$ cat config.mk
export PLATFORM = asap7
export DESIGN_NAME = ras_ckpt_stack
export DESIGN_NICKNAME = d
export VERILOG_FILES = /design/src/rtl/ras_ckpt_stack.sv
export SDC_FILE = /design/constraint.sdc
export NUM_CORES = 1
export LEC_CHECK = 0
export BUFFER_PORTS_ARGS = -buffer_cell BUFx2_ASAP7_75t_R
export CORE_UTILIZATION = 50
export CORNER = WC
export DETAILED_ROUTE_END_ITERATION = 6
export PLACE_DENSITY = 0.68
export SYNTH_ARGS = -nofsm -noshare
export SYNTH_HDL_FRONTEND = slang
export SYNTH_SLANG_ARGS = --single-unit
$ cat constraint.sdc
# times in ps, capacitances in fF
create_clock -name clk -period 1010 [get_ports clk]
set_input_delay 0 -clock clk [delete_from_list [all_inputs] [get_ports clk]]
set_output_delay 0 -clock clk [all_outputs]
set_load 5 [all_outputs]
$ cat src/rtl/ras_ckpt_stack.sv
// Circular return-address stack with overflow/underflow pulses and a small set of
// checkpoint slots so fetch can snapshot before a branch and repair on mispredict.
module ras_ckpt_stack #(
  parameter int unsigned ADDR_W = 17,
  parameter int unsigned DEPTH  = 16,
  parameter int unsigned CKPT_N = 4
) (
  input  logic                          clk,
  input  logic                          rst,
  input  logic                          push,
  input  logic                          pop,
  input  logic [ADDR_W-1:0]             push_addr,
  output logic [ADDR_W-1:0]             top,
  output logic                          top_valid,
  output logic [$clog2(DEPTH):0]        count,
  input  logic                          ckpt_save,
  input  logic [((CKPT_N > 1) ? $clog2(CKPT_N) : 1)-1:0] ckpt_wid,
  input  logic                          ckpt_restore,
  input  logic [((CKPT_N > 1) ? $clog2(CKPT_N) : 1)-1:0] ckpt_rid,
  input  logic                          flush,
  output logic                          overflow,
  output logic                          underflow
);

  localparam int unsigned PW = $clog2(DEPTH);
  localparam int unsigned CW = PW + 1;

  logic [PW-1:0]     ptr_q, ptr_d;
  logic [CW-1:0]     cnt_q, cnt_d;
  logic [ADDR_W-1:0] mem_q [DEPTH];
  logic              ovf_q, ovf_d;
  logic              unf_q, unf_d;

  logic              ck_valid_q [CKPT_N];
  logic [PW-1:0]     ck_ptr_q   [CKPT_N];
  logic [CW-1:0]     ck_cnt_q   [CKPT_N];
  logic [ADDR_W-1:0] ck_tos_q   [CKPT_N];

  logic              mem_we;
  logic [PW-1:0]     mem_waddr;
  logic [ADDR_W-1:0] mem_wdata;
  logic              save_en;
  logic              ck_clr;
  logic              full;
  logic              restore_hit;

  assign full        = (cnt_q == CW'(DEPTH));
  assign restore_hit = ckpt_restore && ck_valid_q[ckpt_rid];

  always_comb begin
    ptr_d     = ptr_q;
    cnt_d     = cnt_q;
    mem_we    = 1'b0;
    mem_waddr = ptr_q;
    mem_wdata = push_addr;
    save_en   = 1'b0;
    ck_clr    = 1'b0;
    ovf_d     = 1'b0;
    unf_d     = 1'b0;
    if (flush) begin
      ck_clr = 1'b1;
      ptr_d  = '0;
      cnt_d  = '0;
    end else if (restore_hit) begin
      ptr_d     = ck_ptr_q[ckpt_rid];
      cnt_d     = ck_cnt_q[ckpt_rid];
      mem_we    = 1'b1;
      mem_waddr = ck_ptr_q[ckpt_rid];
      mem_wdata = ck_tos_q[ckpt_rid];
    end else begin
      save_en = ckpt_save;
      if (push && pop) begin
        // Call-through-return: replace top in place; an empty stack gains one entry.
        mem_we = 1'b1;
        if (cnt_q == '0) cnt_d = CW'(1);
      end else if (push) begin
        ptr_d     = ptr_q + PW'(1);
        mem_we    = 1'b1;
        mem_waddr = ptr_q + PW'(1);
        cnt_d     = full ? cnt_q : cnt_q + CW'(1);
        ovf_d     = full;
      end else if (pop) begin
        if (cnt_q == '0) begin
          unf_d = 1'b1;
        end else begin
          ptr_d = ptr_q - PW'(1);
          cnt_d = cnt_q - CW'(1);
        end
      end
    end
  end

  always_ff @(posedge clk) begin
    if (rst) begin
      ptr_q <= '0;
      cnt_q <= '0;
      ovf_q <= 1'b0;
      unf_q <= 1'b0;
      for (int unsigned i = 0; i < DEPTH; i++) mem_q[i] <= '0;
      for (int unsigned j = 0; j < CKPT_N; j++) begin
        ck_valid_q[j] <= 1'b0;
        ck_ptr_q[j]   <= '0;
        ck_cnt_q[j]   <= '0;
        ck_tos_q[j]   <= '0;
      end
    end else begin
      ptr_q <= ptr_d;
      cnt_q <= cnt_d;
      ovf_q <= ovf_d;
      unf_q <= unf_d;
      if (mem_we) mem_q[mem_waddr] <= mem_wdata;
      if (ck_clr) begin
        for (int unsigned j = 0; j < CKPT_N; j++) ck_valid_q[j] <= 1'b0;
      end else if (save_en) begin
        // Snapshot reflects state before this cycle's push/pop.
        ck_valid_q[ckpt_wid] <= 1'b1;
        ck_ptr_q[ckpt_wid]   <= ptr_q;
        ck_cnt_q[ckpt_wid]   <= cnt_q;
        ck_tos_q[ckpt_wid]   <= mem_q[ptr_q];
      end
    end
  end

  assign top       = mem_q[ptr_q];
  assign top_valid = (cnt_q != '0);
  assign count     = cnt_q;
  assign overflow  = ovf_q;
  assign underflow = unf_q;

endmodule

==> impl_metrics.yaml, run 1 <==
cells_and_area:
  antenna_cells_inserted: 0
  layout.core_utilization_pct: 51.4
  area_growth_syn_to_layout_pct: 1.78
  design_area_sq_um: 305
  mostFrequentLayoutCells: "DFFHQNx1 (392), OAI21x1 (248), AO21x1 (236), INVx1 (207)"
  proportion_of_layout_cells_with_a_drive_suffix_above_1_pct: 25.6
  post_layout_net_count: 2268
  layout.cells.most_common: "DFFHQNx1"
setup_path:
  cp_max_fo: 46
  endpoint_kind: "output pin"
  timing.critical_path.arrival_ps: 812
  worstSetupPathType: "flop to output pin"
  cp_data_required_time_ps: 1010
  setup.worst_path.start_class: "flop"
  r2r_cells: 9
  critical_path.reg2reg.startpoint: "ptr_q[0]"
drt:
  route.vias.total: 20500
  drt-m2-wl_um: 2600
  detail-route-antenna-nets: 0
  drt-wirelength-per-cell_um: 2.62
  m3RoutedLength_um: 3080
  drt-pass1-iter-count: 4
  drt-vias-per-instance: 8.44
  totalWireLength_um: 6370
  m4RoutedLength_um: 588
  remaining_drc_errors: 0
  detailedRoute.firstIterationViolations: 603
timing:
  fmax_ghz: 1.23
  timing_worst_slew_pin_value_ps: 288
  hold_viol: 0
  setup_viol: 0
  setup_slack_ps: 198
  layout_min_cycle_time_ps: 812
  post-route-period-util_pct: 80.4
  fin_tns_setup_ps: 0
  maxSlewHeadroom_pct: 10.1
  timing_max_transition_violations_final: 0
  unrepaired_setup_endpoints_after_global_routing: "no"
  fin_hold_ws_ps: 4.65
  clock_skew_ps: 15.1
synth:
  synth.net_count: 2362
  synth-async-reset-ratio_pct: 0
  synth_cell_types: 41
  synth_area_per_cell_sq_um: 0.128
  synth_adder_area_share_pct: 0.0682
  yosys.area.top_type_share_pct: 38.5
  combinational_family_with_the_most_area_after_synthesis: "compound AO/OA/AOI/OAI gates"
  post_synthesis_sequential_area_ratio_pct: 38.5
  synthDominantAreaCellType: "DFFHQNx1"
  post_synth_instance_area_sq_um: 299
  synthFlopType: "DFFHQNx1"
  synth-simple-area-share_pct: 20.6
  synth-compound-area-share_pct: 30.4
  synth-xor-area-share_pct: 0.482
  yosysWarningCount: 1
  syn_inst: 2333
  synth_seq_cells: 395
  netlist_top_cells_area: "DFFHQNx1 (38%), OAI21x1 (9.7%), OA211x2 (6.9%)"
job:
  timing.max_cap.violations: 0
placed_design:
  placement.cell_area_sq_um: 292
  dp_hpwl_um: 3990
  gp_congestion: 0.568
  dp_slack_ps: 206
  port_buffers: 52
hold_path:
  depth_of_the_worst_hold_timing_path: 5
  hold_path.startpoint: "ckpt_wid[0]"
  hold_path_class: "primary input to flop"
global_route:
  maximum_number_of_pins_on_one_net_before_global_route_repair: 82
  globalRouteTotalUtil_pct: 10.7
  gr-total-overflow: 0
  grtUsagem3_pct: 21.6
  global_route.peak_usage_layer: "M2"
  grt_pass1_wl_um: 9800
  groute.layer.m4.usage_pct: 1.62
  number_of_global_route_vias_before_repair: 18200
  globalRoutem2Util_pct: 27.2
floorplan:
  start_util_pct: 50.5
  pin_count: 53
  die_height_um: 26.5
  std_cell_rows: 90
  die-area_sq_um: 701
  placeableCoreArea_sq_um: 593
  fp.dieW_um: 26.5
clocking:
  h-tree-depth: 1
  ctsHoldBuffers: 40
  cts.root.buffer_cell: "BUFx8"
  cts_buffer_depth: 3
  cts_buffers: 24
  cts_sinks: 395
  cts.clk_slew.worst_paths_ps: 23
  clock_latency_reported_for_the_late_side_of_the_worst_skew_pair_ps: 138
  cts_tree: "built"
  cts_post_setup_buffers_inserted: 0
power_and_ir_drop:
  power-per-cell-area_nw_per_um2: 2500
  p_leak_nw: 4320
  ir_worst_vdd_mv: 1.12
run_status:
  run_status: "complete, no violations"
## cell type report
cell class / instances / area, sq um
clock buffers: 36 / 8.95
clock inverters: 5 / 0.919
fillers: 2947 / 288
inverters: 211 / 9.30
multi-input cells: 1476 / 155
flip-flops and latches: 395 / 115
well taps: 180 / 5.25
repair buffers: 131 / 10.6
## critical path: stages (launching register included)
cell,delay (ps)
DFFHQNx3,165
INVx3,129
BUFx5,106
OA211x2,53
OA21x2,32
AO21x1,40
AO21x1,64
BUFx2,59
## power breakdown
group,internal (W),leakage (nW),switching (W),total (W)
Clock,0.000146,199,0.000130,0.000276
Combinational,0.0000394,3120,0.0000608,0.000103
Sequential,0.000375,1000,0.00000729,0.000383
## per-layer routing
metal	up-vias	share of wire [%]
M2	11600	41
M6	0	0
M4	84	9.2
M5	0	1.5
M3	1110	48
M1	7799	-
M7	-	0
## synth_stat cells, types with 44 or more instances
cell        n
OR3x1     148
OAI21x1   248
AO21x1    236
OA211x2   178
OA21x2    164
AND3x1     84
NAND2x1   178
NOR2x1     44
NOR3x1    103
BUFx2     188
INVx1     209
DFFHQNx1  395
## registers in the layout, summed over array words and instances, names as in the netlist, named ones only
signal	flops
count	5
ptr_q	4
ck_ptr_q	16
ck_valid_q	4
overflow	1
ck_cnt_q	20
ck_tos_q	68
underflow	1
mem_q	272
## cells by family after synthesis
kind of cell	after synthesis
compound gates	852
xor+xnor	9
fa+ha+maj	1
buf+inv	462
flops	395
simple gates	614
## through the flow
stage	total power (W)	instances
2_1_floorplan	0.000484	2333
6_report	0.000763	2434
4_1_cts	0.000764	2434
3_3_place_gp	0.000495	2353
5_1_grt	0.000780	2434
3_5_place_dp	0.000496	2353
## worst paths after layout
| check | slack, ps | end |
|---|---|---|
| worst max-delay path | 198 | top[12] |
| worst min-delay path | 5 | ck_valid_q[2] |
| worst max register to register | 239 | mem_q[13][10] |
| worst min register to register | 80 | ck_ptr_q[3][1] |
No activity file was read; power rests on OpenSTA's default activity.
==> inputs of run 2 (changes only) <==
ABC_AREA = 1   (was default)
clock period = 810 ps   (was 1010 ps; I/O delays follow)
==> run 2 against run 1 <==
Die area rose by 0.30%; setup slack got worse by 150 ps; cell count fell by 3.5%; sequential share of layout area fell by 0.82 points; first-iteration DRC count fell by 22%; critical endpoint is now top[7]; clock skew rose by 0.50 ps; cell area rose by 2.2%; combinational power rose by 71%; register-to-register slack got worse by 120 ps; critical path type unchanged; core utilization rose by 1.0 points; wire length rose by 7.8%; global-route usage rose by 0.86 points; largest power group unchanged.
==> impl_metrics.yaml, run 2 <==
cells_and_area:
  final.fill_count: 2920
  top_register: "mem_q"
  area_growth_syn_to_layout_pct: 3.69
  proportion_of_layout_cells_with_a_drive_suffix_above_1_pct: 15.1
  mostFrequentLayoutCells: "AO21x1 (394), DFFHQNx1 (392), OAI21x1 (333), NAND3x1 (274), INVx1 (127)"
  largest_reg_flops: 272
  design_area_sq_um: 312
  reg_top3: "mem_q: 272 flops, ck_tos_q: 68 flops, ck_cnt_q: 20 flops"
  antenna_cells_inserted: 0
  post_layout_net_count: 2181
  layout.cells.most_common: "AO21x1"
clocking:
  h-tree-depth: 1
  clock_latency_reported_for_the_late_side_of_the_worst_skew_pair_ps: 136
  cts_tree: "built"
  cts.clk_slew.worst_paths_ps: 25
  cts.root.buffer_cell: "BUFx8"
  post_cts_resized: 0
  cts_buffers: 23
  cts_buffer_depth: 3
  cts_sinks: 395
global_route:
  globalRouteTotalUtil_pct: 11.5
  gr-total-overflow: 0
  maximum_number_of_pins_on_one_net_before_global_route_repair: 60
  grt_pass1_wl_um: 10400
  number_of_global_route_vias_before_repair: 18100
hold_path:
  hold_path_class: "primary input to flop"
  hold_path.startpoint: "ckpt_save"
synth:
  netlist_top_cells_area: "DFFHQNx1 (38%), NAND3x1 (15%), OAI21x1 (13%)"
  synth.net_count: 2200
  synth_cell_types: 32
  yosys.area.top_type_share_pct: 38.3
  synth_seq_cells: 395
  synth-async-reset-ratio_pct: 0
  yosysWarningCount: 1
  post_synthesis_sequential_area_ratio_pct: 38.3
  synthMostInstantiatedCell: "DFFHQNx1"
  synth_common_cells: "DFFHQNx1 (395), AO21x1 (394), OAI21x1 (333)"
  syn_inst: 2171
  synthDominantAreaCellType: "DFFHQNx1"
  synthFlopType: "DFFHQNx1"
  synth_area_per_cell_sq_um: 0.138
  post_synth_instance_area_sq_um: 300
timing:
  timing_max_transition_violations_final: 0
  fin_hold_ws_ps: 5.90
  maxSlewHeadroom_pct: 15.1
  hold_viol: 0
  layout_min_cycle_time_ps: 758
  timing_worst_slew_pin_value_ps: 272
  setup_viol: 0
  fin_tns_setup_ps: 0
  clock_skew_ps: 15.6
  fmax_ghz: 1.32
  unrepaired_setup_endpoints_after_global_routing: "no"
  post-route-period-util_pct: 93.6
power_and_ir_drop:
  power-per-cell-area_nw_per_um2: 3160
  internal_w: 0.000698
  p_leak_nw: 3740
  share_seq_of_total_power_pct: 48.3
  ir_worst_vdd_mv: 1.63
  power.share.clock_pct: 33.8
  share_comb_of_total_power_pct: 17.9
  power_w: 0.000983
  p_sw_share_pct: 28.6
  p_switching_w: 0.000281
placed_design:
  gp_congestion: 0.583
  dp_hpwl_um: 4420
  port_buffers: 52
  placement.cell_area_sq_um: 301
setup_path:
  setup.worst_path.start_class: "flop"
  endpoint_kind: "output pin"
  critical_path.reg2reg.startpoint: "ptr_q[2]"
  worst_path_dominant_cell_family: "buffers and inverters"
  slowest_stage: "DFFHQNx3"
  cp_data_required_time_ps: 810
  crit_path_max_incr_delay_ps: 149
  worstSetupPathType: "flop to output pin"
  cp_max_fo: 36
  critical_path_buf_inv_count: 3
  cpMostUsedCell: "AO21x1"
  timing.critical_path.arrival_ps: 758
  crit_chain: "INVx4 -> BUFx3 -> AO21x1 -> AO21x1 -> AND2x2 -> AO21x1 -> OAI21x1 -> BUFx2"
floorplan:
  pin_count: 53
  placeableCoreArea_sq_um: 594
  fp.dieW_um: 26.5
  std_cell_rows: 90
  start_util_pct: 50.5
  die-area_sq_um: 703
  die_height_um: 26.5
drt:
  drt-pass1-iter-count: 5
  detail-route-antenna-nets: 0
  route.vias.total: 20400
  drt-vias-per-instance: 8.67
  totalWireLength_um: 6870
  drt-wirelength-per-cell_um: 2.92
  remaining_drc_errors: 0
  detailedRoute.firstIterationViolations: 470
job:
  timing.max_cap.violations: 0
run_status:
  run_status: "complete, no violations"
run 2: cell types whose count changed after synthesis, moves of 49 or more:
cell	delta
AO22x1	+76
INVx1	-79
OAI21x1	+85
NAND2x1	-54
OA211x2	-177
NAND3x1	+274
AND3x1	-62
NOR3x1	-101
OR3x1	-147
AO21x1	+158
BUFx2	-49
OA21x2	-111
run 2: per-layer routing:
| metal | wire (um) | share of wire (%) | vias up | GRT usage, % |
|---|---|---|---|---|
| M1 | - | - | 7472 | - |
| M2 | 2620 | 38 | 11500 | 28.2 |
| M3 | 3490 | 51 | 1267 | 24.8 |
| M4 | 668 | 9.7 | 81 | 1.43 |
| M5 | 89 | 1.3 | 0 | 1.14 |
| M6 | 0 | 0 | 0 | 0 |
| M7 | 0 | 0 | - | 0 |
run 2: final cells by class:
type	instances	area, sq um	share of cell area [%]
multi-input cells	1425	161	51.8
flip-flops and latches	395	115	37.0
repair buffers	170	14.3	4.58
clock buffers	34	8.46	2.71
inverters	137	6.27	2.01
well taps	180	5.25	1.68
clock inverters	7	0.583	0.187
run 2: what timing repair did:
item	4_1_cts	5_1_grt
setup buffers	0	0
hold buffers	22	0
endpoints found under the hold margin	24	0
run 2: power groups by stage:
stage | sequential, W | clock, W | combinational [W]
floorplan | 0.000489 | 0 | 0.000148
global placement | 0.000490 | 0 | 0.000173
detailed placement | 0.000490 | 0 | 0.000173
CTS | 0.000475 | 0.000333 | 0.000175
global route | 0.000475 | 0.000345 | 0.000183
finish | 0.000475 | 0.000332 | 0.000176
run 2: final timing paths:
kind,endpoint,slack [ps],depth (start not counted)
max,top[7],52,8
min,ck_valid_q[3],6,6
max reg2reg,mem_q[13][10],116,11
min reg2reg,mem_q[15][13],76,1
run 2: tightest hold or removal path, delay by kind of cell:
family,cells,cell delay [ps]
buf+inv,3,80
compound gates,1,25
simple gates,2,57
run 2: kinds of logic (layout without fill, tap and decap cells):
| group | Yosys count | count (layout) | synth area share, % |
|---|---|---|---|
| AO/OA/AOI/OAI | 907 | 907 | 31.6 |
| AND/OR/NAND/NOR | 510 | 510 | 21.7 |
| flip-flops | 395 | 395 | 38.3 |
| buffers and inverters | 351 | 348 | 7.92 |
| XOR/XNOR | 7 | 7 | 0.374 |
| adder cells (fa/ha/maj) | 1 | 1 | 0.0679 |
run 2: metrics by stage:
stage,cells,worst slack (ps),utilization (%)
after detailed placement,2285,141,50.6
after global routing,2348,29.5,52.4
final,2348,52.0,52.4
after global placement,2285,140,50.6
after CTS,2348,57.1,52.4
after floorplan,2171,263,-
